$ cat src/rtl/glitch_seq_if.sv
// glitch_seq_if: command FIFO, control handshake and glitch-core outputs.
interface glitch_seq_if #(
  parameter int CMD_W  = 36,
  parameter int MODE_W = 8
);
  logic              start;
  logic              abort;
  logic [CMD_W-1:0]  fifo_in;
  logic              fifo_empty;
  logic              fifo_re;
  logic              ready;
  logic              rst_req;
  logic              glitch_en;
  logic [MODE_W-1:0] glitch_mode;
  logic              done;

  modport master (
    output start, abort, fifo_in, fifo_empty,
    input  fifo_re, ready, rst_req,
    input  glitch_en, glitch_mode, done
  );

  modport slave (
    input  start, abort, fifo_in, fifo_empty,
    output fifo_re, ready, rst_req,
    output glitch_en, glitch_mode, done
  );
endinterface

$ cat src/rtl/glitch_seq.sv
// glitch_seq: drains a FIFO of {delay,width,repeat,mode} glitch commands.
// Define GLITCH_SEQ_TRIG_EN to hold each command's first pulse for trig_in.
module glitch_seq #(
  parameter int DELAY_W = 16,
  parameter int WIDTH_W = 8,
  parameter int REP_W   = 4,
  parameter int MODE_W  = 8,
  localparam int CMD_W  = DELAY_W + WIDTH_W + REP_W + MODE_W
) (
  input  logic clk_in,
  input  logic rst,
`ifdef GLITCH_SEQ_TRIG_EN
  input  logic trig_in,
`endif
  glitch_seq_if.slave bus
);

`ifdef GLITCH_SEQ_TRIG_EN
  typedef enum logic [2:0] {
    IDLE, FETCH, LOAD, DELAY, WIDTH, ARM
  } state_e;
`else
  typedef enum logic [2:0] {
    IDLE, FETCH, LOAD, DELAY, WIDTH
  } state_e;
`endif

  state_e state_q, state_d;

  logic fifo_re_q, fifo_re_d;
  logic rst_req_q, rst_req_d;
  logic en_q, en_d;
  logic done_q, done_d;
  logic [MODE_W-1:0] mode_q, mode_d;

  logic [DELAY_W-1:0] dly_q, dly_d;
  logic [WIDTH_W-1:0] wid_q, wid_d;
  logic [REP_W-1:0]   rep_q, rep_d;
  logic [DELAY_W-1:0] dcnt_q, dcnt_d;
  logic [WIDTH_W-1:0] wcnt_q, wcnt_d;
  logic [REP_W-1:0]   pcnt_q, pcnt_d;

  logic [DELAY_W-1:0] f_dly;
  logic [WIDTH_W-1:0] f_wid;
  logic [REP_W-1:0]   f_rep;
  logic [MODE_W-1:0]  f_mode;
  logic               go_next;

  assign {f_dly, f_wid, f_rep, f_mode} = bus.fifo_in;

`ifdef GLITCH_SEQ_TRIG_EN
  logic [2:0] trig_s_q;
  logic       trig_edge;

  // two-flop synchroniser plus one history flop for edge detect
  always_ff @(posedge clk_in) begin
    if (rst) trig_s_q <= '0;
    else     trig_s_q <= {trig_s_q[1:0], trig_in};
  end

  assign trig_edge = trig_s_q[1] & ~trig_s_q[2];
`endif

  always_comb begin
    state_d   = state_q;
    fifo_re_d = 1'b0;
    rst_req_d = 1'b0;
    done_d    = 1'b0;
    en_d      = en_q;
    mode_d    = mode_q;
    dly_d     = dly_q;
    wid_d     = wid_q;
    rep_d     = rep_q;
    dcnt_d    = dcnt_q;
    wcnt_d    = wcnt_q;
    pcnt_d    = pcnt_q;
    go_next   = 1'b0;

    if (bus.abort) begin
      state_d = IDLE;
      en_d    = 1'b0;
    end else begin
      unique case (state_q)
        IDLE: begin
          if (bus.start && !bus.fifo_empty) begin
            rst_req_d = 1'b1;
            fifo_re_d = 1'b1;
            state_d   = FETCH;
          end
        end
        FETCH: state_d = LOAD;
        LOAD: begin
          dly_d  = f_dly;
          wid_d  = f_wid;
          rep_d  = f_rep;
          mode_d = f_mode;
          dcnt_d = '0;
          wcnt_d = '0;
          pcnt_d = '0;
          if (f_wid == '0) begin
            go_next = 1'b1;
`ifdef GLITCH_SEQ_TRIG_EN
          end else begin
            state_d = ARM;
          end
`else
          end else if (f_dly == '0) begin
            en_d    = 1'b1;
            state_d = WIDTH;
          end else begin
            state_d = DELAY;
          end
`endif
        end
`ifdef GLITCH_SEQ_TRIG_EN
        ARM: begin
          if (trig_edge) begin
            if (dly_q == '0) begin
              en_d    = 1'b1;
              state_d = WIDTH;
            end else begin
              state_d = DELAY;
            end
          end
        end
`endif
        DELAY: begin
          dcnt_d = dcnt_q + DELAY_W'(1);
          if (dcnt_q == dly_q - DELAY_W'(1)) begin
            en_d    = 1'b1;
            state_d = WIDTH;
          end
        end
        WIDTH: begin
          wcnt_d = wcnt_q + WIDTH_W'(1);
          if (wcnt_q == wid_q - WIDTH_W'(1)) begin
            en_d   = 1'b0;
            dcnt_d = '0;
            wcnt_d = '0;
            if (pcnt_q < rep_q) begin
              pcnt_d = pcnt_q + REP_W'(1);
              // zero delay: pulses run back to back as one long pulse
              if (dly_q != '0) state_d = DELAY;
              else             en_d    = 1'b1;
            end else begin
              go_next = 1'b1;
            end
          end
        end
        default: state_d = IDLE;
      endcase

      if (go_next) begin
        if (!bus.fifo_empty) begin
          fifo_re_d = 1'b1;
          state_d   = FETCH;
        end else begin
          done_d  = 1'b1;
          state_d = IDLE;
        end
      end
    end
  end

  always_ff @(posedge clk_in) begin
    if (rst) begin
      state_q   <= IDLE;
      fifo_re_q <= 1'b0;
      rst_req_q <= 1'b0;
      en_q      <= 1'b0;
      done_q    <= 1'b0;
      mode_q    <= '0;
      dly_q     <= '0;
      wid_q     <= '0;
      rep_q     <= '0;
      dcnt_q    <= '0;
      wcnt_q    <= '0;
      pcnt_q    <= '0;
    end else begin
      state_q   <= state_d;
      fifo_re_q <= fifo_re_d;
      rst_req_q <= rst_req_d;
      en_q      <= en_d;
      done_q    <= done_d;
      mode_q    <= mode_d;
      dly_q     <= dly_d;
      wid_q     <= wid_d;
      rep_q     <= rep_d;
      dcnt_q    <= dcnt_d;
      wcnt_q    <= wcnt_d;
      pcnt_q    <= pcnt_d;
    end
  end

  assign bus.fifo_re     = fifo_re_q;
  assign bus.rst_req     = rst_req_q;
  assign bus.glitch_en   = en_q;
  assign bus.glitch_mode = mode_q;
  assign bus.done        = done_q;
  assign bus.ready       = (state_q == IDLE);

endmodule

$ cat src/flat_wrapper.sv
// flat-port wrapper written by rule: the top's interface ports become plain ports
module glitch_seq_flat 
#(
  parameter int DELAY_W = 16,
  parameter int WIDTH_W = 8,
  parameter int REP_W   = 4,
  parameter int MODE_W  = 8,
  localparam int CMD_W  = DELAY_W + WIDTH_W + REP_W + MODE_W
)
  (clk_in, rst, bus_start, bus_abort, bus_fifo_in, bus_fifo_empty, bus_fifo_re, bus_ready, bus_rst_req, bus_glitch_en, bus_glitch_mode, bus_done);
  glitch_seq_if #(.CMD_W(((16) + (8) + (4) + (8))), .MODE_W(MODE_W)) bus_i ();
  input  logic clk_in;
  input  logic rst;
  input wire logic [$bits(bus_i.start)-1:0] bus_start;
  input wire logic [$bits(bus_i.abort)-1:0] bus_abort;
  input wire logic [$bits(bus_i.fifo_in)-1:0] bus_fifo_in;
  input wire logic [$bits(bus_i.fifo_empty)-1:0] bus_fifo_empty;
  output wire logic [$bits(bus_i.fifo_re)-1:0] bus_fifo_re;
  output wire logic [$bits(bus_i.ready)-1:0] bus_ready;
  output wire logic [$bits(bus_i.rst_req)-1:0] bus_rst_req;
  output wire logic [$bits(bus_i.glitch_en)-1:0] bus_glitch_en;
  output wire logic [$bits(bus_i.glitch_mode)-1:0] bus_glitch_mode;
  output wire logic [$bits(bus_i.done)-1:0] bus_done;
  assign bus_i.start = bus_start;
  assign bus_i.abort = bus_abort;
  assign bus_i.fifo_in = bus_fifo_in;
  assign bus_i.fifo_empty = bus_fifo_empty;
  assign bus_fifo_re = bus_i.fifo_re;
  assign bus_ready = bus_i.ready;
  assign bus_rst_req = bus_i.rst_req;
  assign bus_glitch_en = bus_i.glitch_en;
  assign bus_glitch_mode = bus_i.glitch_mode;
  assign bus_done = bus_i.done;
  glitch_seq #(.DELAY_W(DELAY_W), .WIDTH_W(WIDTH_W), .REP_W(REP_W), .MODE_W(MODE_W)) u_core (.clk_in(clk_in), .rst(rst), .bus(bus_i));
endmodule
$ cat config.mk
export PLATFORM = ihp-sg13g2
export DESIGN_NAME = glitch_seq_flat
export DESIGN_NICKNAME = d
export VERILOG_FILES = /design/src/rtl/glitch_seq_if.sv /design/src/rtl/glitch_seq.sv /design/src/flat_wrapper.sv
export SDC_FILE = /design/constraint.sdc
export NUM_CORES = 1
export LEC_CHECK = 0
export ABC_AREA = 1
export BUFFER_PORTS_ARGS = -buffer_cell sg13g2_buf_1
export CAP_MARGIN = 30
export CORE_MARGIN = 20
export CORE_UTILIZATION = 35
export CTS_BUF_LIST = sg13g2_buf_4
export CTS_CLUSTER_SIZE = 6
export DETAILED_ROUTE_END_ITERATION = 16
export MAX_ROUTING_LAYER = Metal4
export SYNTH_ARGS = -nofsm -noshare
export SYNTH_HDL_FRONTEND = slang
export SYNTH_SLANG_ARGS = --single-unit
$ cat constraint.sdc
create_clock -name clk_in -period 1.7 [get_ports clk_in]
set_input_delay 0.425 -clock clk_in [delete_from_list [all_inputs] [get_ports clk_in]]
set_output_delay 0.425 -clock clk_in [all_outputs]
set_load 0.02 [all_outputs]
==> impl_results.md, run 1 <==
- Status: finished, violations left
- Failing checks: max-fanout violations, negative setup slack
- Fin area: 0.00944 mm2
- R2r startpoint: u_core.dly_q[0]$_SDFFE_PP0P_
- Synth Cell Area: 0.00728 mm2
- Initial Util: 0.362
- Power, Total: 3.34 mW
- Final WL: 13800 um
- CTS Sinks: 71
- DRT antenna net count: 0
- Worst setup path end: u_core.state_q[2]$_SDFFE_PP0P_
- Gr usage total: 0.0785
- Slew Viols, Final: 0
- GRT overflow: 0
- Pre-CTS WS: -0.0596 ns
- Well tap count: 0
- Seq/Total Area, Yosys: 0.478
- Final WS setup: -0.142 ns
- Achievable Freq: 0.543 GHz
- Min Tclk post-route: 1.84 ns
- Clock-pin slew on the worst setup and hold paths: 0.04 ns
- CP max FO: 4
- Data required, critical path: 1.88 ns
- Final hold slack: 0.289 ns
- CP Capture Type: flip-flop
- Ys Warns: 1
- # fillers: 1255
- Largest cells by area after synthesis: dfrbpq_1, nand2_1, a21oi_1
- Setup crit start kind: flip-flop
- DR iter-0 viols: 189
- CTS tree: done
- Share of the synthesized area in the top cell type: 0.478
- Largest net degree at the start of global routing: 17
- Clk root buf: buf_4
- Register area: 0.00349 mm2
- Clock buffer depth: 2
- Pwr dens: 353 mW/mm2
- Cts hold-fix bufs: 0
- DIE HEIGHT: 184 um
- Critical Path Start: u_core.dly_q[0]$_SDFFE_PP0P_
- Fin nets: 770
- DRC viols: 0
- Placed insts: 697
- Worst Tran Pin Value: 0.296 ns
- CORE AREA: 0.0201 mm2
- Post-DP HPWL: 10900 um
- Clock latency on the worst-skew pair: 0.29 ns
- Class of the worst hold path: flip-flop to flip-flop
- Cells after Synth: 521
- Maxcap violations: 0
- Area growth from synthesis to layout: 29.6%
- Clock skew: 0.00688 ns
- Syn avg cell area: 14.0 um2
- H-tree levels: 4
- Leak: 700 nW
- GPL Wtd Cong: 0.632
- Max transition margin: 0.882
- FF-to-FF path depth: 15
- Yosys top cell by area: dfrbpq_1
- Worst reg2reg setup slack: -0.14 ns
- Cell variety after synth: 27
- Total CTS buffers: 17
- Vias: 3762
- Initial antenna violation count: 0
- Area of the multi-input gates: 0.00348 mm2
- WL/cell: 18.6 um
- Final setup vio count: 18
- Synthesized flop and latch total: 71
- Critical Path AT: 2.02 ns
- Reg2reg end: u_core.state_q[2]$_SDFFE_PP0P_
- IO buf count: 53
- Die Area: 0.0339 mm2
- Share of post-route cells with drive strength above 1: 0.152
- Dpl cell area: 0.00868 mm2
- Row count: 37
- Ant diodes: 0
- Max-fanout violation count: 1
- Routed vias/inst: 5.07
- Wire length of the first global-routing pass: 22100 um
- Vias in the first global route: 3788
- Die width: 184 um
- Final Instance Count excl. Fillers: 742
- Top-Level Pins: 54
- Crit share post-route: 1.08
- Critical path class: flip-flop to flip-flop
- Maximum vdd drop: 5.14 mV
- TritonRoute pass-1 iters: 4
- Final Hold Viols: 0
- Unrepaired setup endpoints after global routing: true
-- final cells by class --
cell class              count  area share
flip-flops and latches     71       0.370
multi-input cells         354       0.369
repair buffers            134       0.125
tie cells                  71      0.0546
inverters                  80      0.0475
clock buffers              17      0.0261
clock inverters            15     0.00865
-- per-stage QoR --
stage / TNS (ns) / util
2_1_floorplan: -0.0549 / -
3_3_place_gp: -0.0906 / 0.431
3_5_place_dp: -0.266 / 0.431
4_1_cts: -0.238 / 0.449
5_1_grt: -5.49 / 0.469
6_report: -1.21 / 0.469
-- report_power, final --
group | switching, mW | internal [mW]
combinational | 0.148 | 0.109
clock | 0.410 | 0.390
sequential | 0.00527 | 2.27
total | 0.563 | 2.77
-- layout by cell type (no fill, tap or decap), drive strengths merged, types with 23 or more instances in the layout --
| cell | count |
|---|---|
| nor3 | 34 |
| xnor2 | 26 |
| nand3 | 23 |
| a21oi | 49 |
| inv | 95 |
| buf | 151 |
| nand2 | 78 |
| nor2 | 58 |
| o21ai | 46 |
| dfrbpq | 71 |
| tiehi | 71 |
-- worst min path at each step --
stage | start | endpoint | slack [ns] | cells after the start
2_1_floorplan | u_core.rep_q[0]$_SDFFE_PP0P_ | u_core.rep_q[0]$_SDFFE_PP0P_ | 0.27 | 2
3_3_place_gp | u_core.bus.glitch_mode[5]$_SDFFE_PP0P_ | u_core.bus.glitch_mode[5]$_SDFFE_PP0P_ | 0.27 | 2
3_5_place_dp | u_core.bus.glitch_mode[2]$_SDFFE_PP0P_ | u_core.bus.glitch_mode[2]$_SDFFE_PP0P_ | 0.28 | 2
4_1_cts | u_core.bus.glitch_mode[2]$_SDFFE_PP0P_ | u_core.bus.glitch_mode[2]$_SDFFE_PP0P_ | 0.30 | 2
5_1_grt | bus_fifo_in[4] | u_core.bus.glitch_mode[4]$_SDFFE_PP0P_ | 0.29 | 3
6_report | u_core.bus.glitch_mode[5]$_SDFFE_PP0P_ | u_core.bus.glitch_mode[5]$_SDFFE_PP0P_ | 0.29 | 2
-- logic make-up (layout without fill, tap and decap cells) --
| kind of cell | count (synthesis) | in the layout | synth area share |
|---|---|---|---|
| AOI/OAI and AO/OA | 98 | 98 | 0.123 |
| xor gates and xnor gates | 27 | 27 | 0.0538 |
| buffers and inverters | 95 | 246 | 0.0750 |
| DFF | 71 | 71 | 0.478 |
| other | 1 | 71 | 0.000997 |
| and+or+nand+nor | 229 | 229 | 0.270 |
-- routing by layer --
layer / vias up / track usage / routed length [um]
Metal1: 2118 / - / -
Metal2: 1580 / 0.147 / 7770
Metal3: 64 / 0.0860 / 5670
Metal4: 0 / 0 / 351
Metal5: - / - / 0
-- Yosys cell counts --
master    number
xor2_1         1
nor3_2         2
nor4_1         7
nand2b_2       1
nand2b_1       2
and4_1         1
inv_1         79
nand3_1       23
a22oi_1        3
buf_1         15
nand2_1       68
inv_2          1
nor3_1        32
nand4_1        8
tiehi          1
nor2b_2        5
a21oi_1       49
nor2_1        53
nor2b_1        7
and3_1         1
xnor2_1       26
nor2_2         5
dfrbpq_1      71
and2_1         3
o21ai_1       46
nand2_2       10
nand3b_1       1
-- flip-flops by register name (all words and copies together), names as in the netlist, 3 cells and up --
register	count
u_core.dcnt_q	16
u_core.dly_q	16
u_core.bus.glitch_mode	8
u_core.wcnt_q	8
u_core.wid_q	8
u_core.pcnt_q	4
u_core.rep_q	4
u_core.state_q	3
-- worst max-delay path, stage by stage, from the launching register on --
cell,delay (ns)
dfrbpq_2,0.19
nor2_2,0.07
nand4_1,0.15
nor3_2,0.13
nand3_1,0.14
nor3_1,0.14
nand3_1,0.17
nand2_1,0.07
nand2_1,0.07
xnor2_1,0.09
nor2b_2,0.13
nand3_1,0.13
nand2_2,0.08
nand3_1,0.09
nand2_1,0.07
nor2b_2,0.03
-- what timing repair did --
item	CTS	global route
resized for setup	3	58
pin swaps	4	16
endpoints found under the setup margin	9	31
setup buffers	1	12
Power figures use the tool's default switching activity.
==> run 2, diff against run 1 <==
CTS_BUF_LIST = sg13g2_buf_8 sg13g2_buf_16   (was sg13g2_buf_4)
==> impl_results.md, run 2 (synthesized netlist as in run 1, its figures left out) <==
- Gr usage total: 0.0804
- Pwr dens: 460 mW/mm2
- IO buf count: 53
- GPL Wtd Cong: 0.632
- CTS Sinks: 71
- Cts hold-fix bufs: 0
- CP Capture Type: flip-flop
- Largest regs: u_core.dcnt_q: 16 flops, u_core.dly_q: 16 flops
- Critical Path AT: 2.05 ns
- Final setup vio count: 23
- DRT antenna net count: 0
- Leak: 692 nW
- DR iter-0 viols: 142
- Ant diodes: 0
- Crit-path cells: nor2_2, nand4_1, nor3_2, nand3_1, buf_2, buf_2, nand2_1, xnor2_1, nand3_1, nor2b_1, nand3_1, nor2b_2, nand3_1, nand2_2, nand2_1, nand2_1, nor2b_2
- Slew Viols, Final: 0
- Post-DP HPWL: 10900 um
- TritonRoute pass-1 iters: 4
- Most common cell after layout, fill and taps aside: buf_1
- CP max FO: 4
- Area growth from synthesis to layout: 36.4%
- Max transition margin: 0.882
- Critical Path Most Common Cell: nand3_1
- Die width: 184 um
- Critical Path Max Stage Delay: 0.19 ns
- Wire length of the first global-routing pass: 22700 um
- Clock-pin slew on the worst setup and hold paths: 0.03 ns
- Critical path class: flip-flop to flip-flop
- Total CTS buffers: 17
- Failing checks: max-fanout violations, negative setup slack
- Crit share post-route: 1.10
- Clock buffer depth: 2
- Pre-CTS WS: -0.0596 ns
- Clk root buf: buf_8
- Vias in the first global route: 3812
- H-tree levels: 4
- Worst Tran Pin Value: 0.296 ns
- Die Area: 0.0339 mm2
- Routed vias/inst: 5.06
- DIE HEIGHT: 184 um
- Clock skew: 0.00422 ns
- CTS tree: done
- Data required, critical path: 1.87 ns
- Final WS setup: -0.173 ns
- Vias: 3788
- Clock latency on the worst-skew pair: 0.29 ns
- Setup crit start kind: flip-flop
- Maximum vdd drop: 11.4 mV
- WL/cell: 18.6 um
- Final Instance Count excl. Fillers: 749
- Unrepaired setup endpoints after global routing: true
- Class of the worst hold path: flip-flop to flip-flop
- Share of post-route cells with drive strength above 1: 0.151
- Row count: 37
- Status: finished, violations left
- Most frequent cells in the layout: buf_1, inv_1, tiehi, dfrbpq_1, nand2_1
- Fin nets: 777
- Well tap count: 0
- Slowest stage cell, crit path: dfrbpq_2
- Initial Util: 0.362
- TNS Setup: -1.42 ns
- Placed insts: 697
- DRC viols: 0
- GRT overflow: 0
- Final Hold Viols: 0
- Min Tclk post-route: 1.87 ns
- Top-Level Pins: 54
- CP Buf/Inv Count: 2
- Maxcap violations: 0
- Final WL: 14000 um
- Initial antenna violation count: 0
- Largest net degree at the start of global routing: 17
- CP delay by family, top: simple AND/OR/NAND/NOR gates
- Max-fanout violation count: 1
- Achievable Freq: 0.534 GHz
- CORE AREA: 0.0201 mm2
==> run 2: cell types whose count changed in the layout (fill, tap and decap cells not counted), sizes merged <==
cell  previous run  this run
buf            151       158
==> run 2: per-stage QoR <==
stage	cell area, um2	hold WS, ns	utilization	power [mW]
floorplan	7820	0.269	-	2.45
global placement	8680	0.275	0.431	2.53
detailed placement	8680	0.283	0.431	2.53
CTS	9580	0.292	0.476	4.59
global route	9930	0.302	0.493	4.71
finish	9930	0.285	0.493	4.57
==> run 2: timing repair <==
item / 4_1_cts / 5_1_grt
resized for setup: 5 / 51
endpoints found under the setup margin: 18 / 31
setup buffers: 6 / 14
pin swaps: 7 / 18
==> run 2: path summary, 6_finish.rpt <==
check / startpoint / endpoint / slack [ns] / depth (start not counted)
max: u_core.dly_q[0]$_SDFFE_PP0P_ / u_core.state_q[2]$_SDFFE_PP0P_ / -0.17 / 17
min: u_core.bus.glitch_mode[5]$_SDFFE_PP0P_ / u_core.bus.glitch_mode[5]$_SDFFE_PP0P_ / 0.29 / 2
min reg2reg: u_core.bus.glitch_mode[5]$_SDFFE_PP0P_ / u_core.bus.glitch_mode[5]$_SDFFE_PP0P_ / 0.29 / 2
max reg2reg: u_core.dly_q[0]$_SDFFE_PP0P_ / u_core.state_q[2]$_SDFFE_PP0P_ / -0.17 / 17
==> run 2: layout make-up <==
type / count / area [um2]
clock buffer: 17 / 749
clock inverter: 15 / 81.6
fill: 1188 / 10200
inverter: 80 / 443
multi-input combinational: 354 / 3450
sequential: 71 / 3490
tie: 71 / 515
timing repair buffer: 141 / 1200
==> run 2: worst reg2reg max path, stage delays in order, from the launching register on <==
cell and delay [ns]:
dfrbpq_2 0.19, nor2_2 0.08, nand4_1 0.18, nor3_2 0.14, nand3_1 0.15, buf_2 0.11, buf_2 0.08, nand2_1 0.05
xnor2_1 0.09, nand3_1 0.09, nor2b_1 0.07, nand3_1 0.09, nor2b_2 0.06, nand3_1 0.12, nand2_2 0.08, nand2_1 0.05
nand2_1 0.04, nor2b_2 0.09
==> run 2: routing by layer <==
layer,global-route usage,vias up,wire length [um]
Metal1,-,2129,-
Metal2,0.155,1589,7890
Metal3,0.0848,70,5580
Metal4,0,0,490
Metal5,-,-,0
==> run 2: where the power goes <==
group | internal [mW] | total, mW | switching (mW)
Combinational | 0.106 | 0.254 | 0.147
Sequential | 2.28 | 2.29 | 0.00541
Clock | 1.43 | 2.03 | 0.594
Total | 3.82 | 4.57 | 0.746
==> run 3, diff against run 2 <==
CORE_ASPECT_RATIO = 0.6   (was unset)
==> impl_results.md, run 3 (synthesized netlist as in run 1, its figures left out) <==
- Dpl cell area: 0.00858 mm2
- Clock group share of total power: 0.446
- Final hold slack: 0.284 ns
- Min Tclk post-route: 1.88 ns
- Unrepaired setup endpoints after global routing: true
- Vias: 3976
- Row count: 28
- Initial Util: 0.370
- DRC viols: 0
- Clock buffer depth: 2
- Status: finished, violations left
- GPL Wtd Cong: 0.676
- R2r startpoint: u_core.dly_q[1]$_SDFFE_PP0P_
- Clock latency on the worst-skew pair: 0.29 ns
- Most common cell after layout, fill and taps aside: buf_1
- Critical Path Max Stage Delay: 0.19 ns
- Critical Path Most Common Cell: nand3_1
- Achievable Freq: 0.533 GHz
- Max-fanout violation count: 1
- Clock skew: 0.00485 ns
- Clock-pin slew on the worst setup and hold paths: 0.03 ns
- CP Buf/Inv Count: 1
- Class of the worst hold path: flip-flop to flip-flop
- Critical Path AT: 2.04 ns
- TritonRoute pass-1 iters: 4
- Maximum vdd drop: 8.93 mV
- Sequential power share: 0.498
- Wire length of the first global-routing pass: 24600 um
- Ant diodes: 0
- Die Area: 0.0343 mm2
- CP max FO: 4
- Post-DP HPWL: 11700 um
- Slowest stage cell, crit path: dfrbpq_2
- CP Capture Type: flip-flop
- Failing checks: max-fanout violations, negative setup slack
- WL/cell: 20.7 um
- H-tree levels: 4
- Sw Ratio: 0.169
- Pwr dens: 462 mW/mm2
- Data required, critical path: 1.87 ns
- Int Power: 3.82 mW
- Largest regs: u_core.dcnt_q: 16 flops, u_core.dly_q: 16 flops
- Total CTS buffers: 17
- Power, Total: 4.60 mW
- Crit share post-route: 1.10
- CORE AREA: 0.0197 mm2
- GRT overflow: 0
- DRT antenna net count: 0
- Largest net degree at the start of global routing: 17
- Critical path class: flip-flop to flip-flop
- Psw: 779 uW
- Crit-path cells: nor2_2, nand4_1, nor3_2, nand3_1, buf_2, nand2_2, nand3b_1, nand2_1, nand3_1, nor2b_2, nand3_1, nor2b_2, nand3_1, nand2_2, nand2_2, nand2b_2, nor2b_2
- Max transition margin: 0.898
- DR iter-0 viols: 231
- Hold path endpoint: u_core.bus.glitch_mode[6]$_SDFFE_PP0P_
- Final WS setup: -0.175 ns
- Routed vias/inst: 5.29
- Final WL: 15500 um
- Clk root buf: buf_8
- FF-to-FF path depth: 17
- Worst Tran Pin Value: 0.255 ns
- Share of power burned in combinational logic: 0.056
- Leak: 656 nW
- Share of post-route cells with drive strength above 1: 0.169
- Die width: 226 um
- Slew Viols, Final: 0
- Worst reg2reg setup slack: -0.18 ns
- Fin area: 0.00996 mm2
- Pre-CTS WS: -0.0614 ns
- Vias in the first global route: 4174
- Area growth from synthesis to layout: 36.8%
- CTS Sinks: 71
- Final setup vio count: 8
- Setup crit start kind: flip-flop
- Hold Crit Start: u_core.bus.glitch_mode[6]$_SDFFE_PP0P_
- CTS tree: done
- Reg2reg end: u_core.bus.glitch_en$_SDFFE_PP0P_
- Final Hold Viols: 0
- DIE HEIGHT: 152 um
- Well tap count: 0
- Maxcap violations: 0
- IO buf count: 53
- Fin nets: 779
- Gr usage total: 0.0833
- CP delay by family, top: simple AND/OR/NAND/NOR gates
- Most frequent cells in the layout: buf_1, inv_1, tiehi, dfrbpq_1, nand2_1
- Top-Level Pins: 54
- Initial antenna violation count: 0
- Hold path cells: 2
## run 3: cell count changes in the layout (fill, tap and decap cells not counted), sizes merged
cell	before	now
buf	158	160
## run 3: stage by stage
stage	utilization	std cells	setup TNS, ns
after floorplan	-	591	-0.0549
after global placement	0.435	689	-0.0266
after detailed placement	0.436	691	-0.157
after CTS	0.486	739	-0.232
after global routing	0.506	751	-3.20
final	0.506	751	-0.740
## run 3: final cells by class
class / count / area, um2
flip-flops and latches: 71 / 3490
fillers: 1165 / 9700
multi-input cells: 354 / 3510
clock buffers: 17 / 749
tie cells: 71 / 515
repair buffers: 143 / 1160
inverters: 80 / 445
clock inverters: 15 / 81.6
## run 3: layer usage
metal   GRT usage  up-vias  part of all wire  routed length, um
Metal1          -     2119                 -                  -
Metal2      0.137     1776              0.51               7850
Metal3      0.106       81              0.48               7390
Metal4   0.000127        0             0.018                279
Metal5          -        -                 0                  0
## run 3: how the worst max path moves through the flow
stage | from | to | cells past startpoint
after detailed placement | u_core.dly_q[0]$_SDFFE_PP0P_ | u_core.bus.glitch_en$_SDFFE_PP0P_ | 16
after floorplan | u_core.dly_q[0]$_SDFFE_PP0P_ | u_core.bus.glitch_en$_SDFFE_PP0P_ | 14
after global routing | u_core.dly_q[3]$_SDFFE_PP0P_ | u_core.bus.glitch_en$_SDFFE_PP0P_ | 19
final | u_core.dly_q[1]$_SDFFE_PP0P_ | u_core.bus.glitch_en$_SDFFE_PP0P_ | 17
after global placement | u_core.dly_q[0]$_SDFFE_PP0P_ | u_core.bus.glitch_en$_SDFFE_PP0P_ | 14
after CTS | u_core.dly_q[0]$_SDFFE_PP0P_ | u_core.bus.glitch_en$_SDFFE_PP0P_ | 17
## run 3: power by group through the flow
stage / combinational (mW) / clock [mW] / sequential [mW]
after floorplan: 0.142 / 0 / 2.31
after global placement: 0.217 / 0 / 2.31
after detailed placement: 0.222 / 0 / 2.31
after CTS: 0.228 / 2.08 / 2.29
after global routing: 0.288 / 2.15 / 2.29
final: 0.259 / 2.05 / 2.29
## run 3: worst register-to-register path, stage delays in order, from the launching register on
cell and delay [ns]:
dfrbpq_2 0.19, nor2_2 0.08, nand4_1 0.17, nor3_2 0.16, nand3_1 0.15, buf_2 0.12
nand2_2 0.03, nand3b_1 0.08, nand2_1 0.06, nand3_1 0.10, nor2b_2 0.06, nand3_1 0.10
nor2b_2 0.07, nand3_1 0.12, nand2_2 0.08, nand2_2 0.06, nand2b_2 0.04, nor2b_2 0.09
## run 3: timing repair
action | in CTS | in global routing
pin swaps | 11 | 31
endpoints found under the setup margin | 6 | 37
hold buffers | 0 | 0
gates resized for setup | 8 | 72
setup buffers | 16 | 18
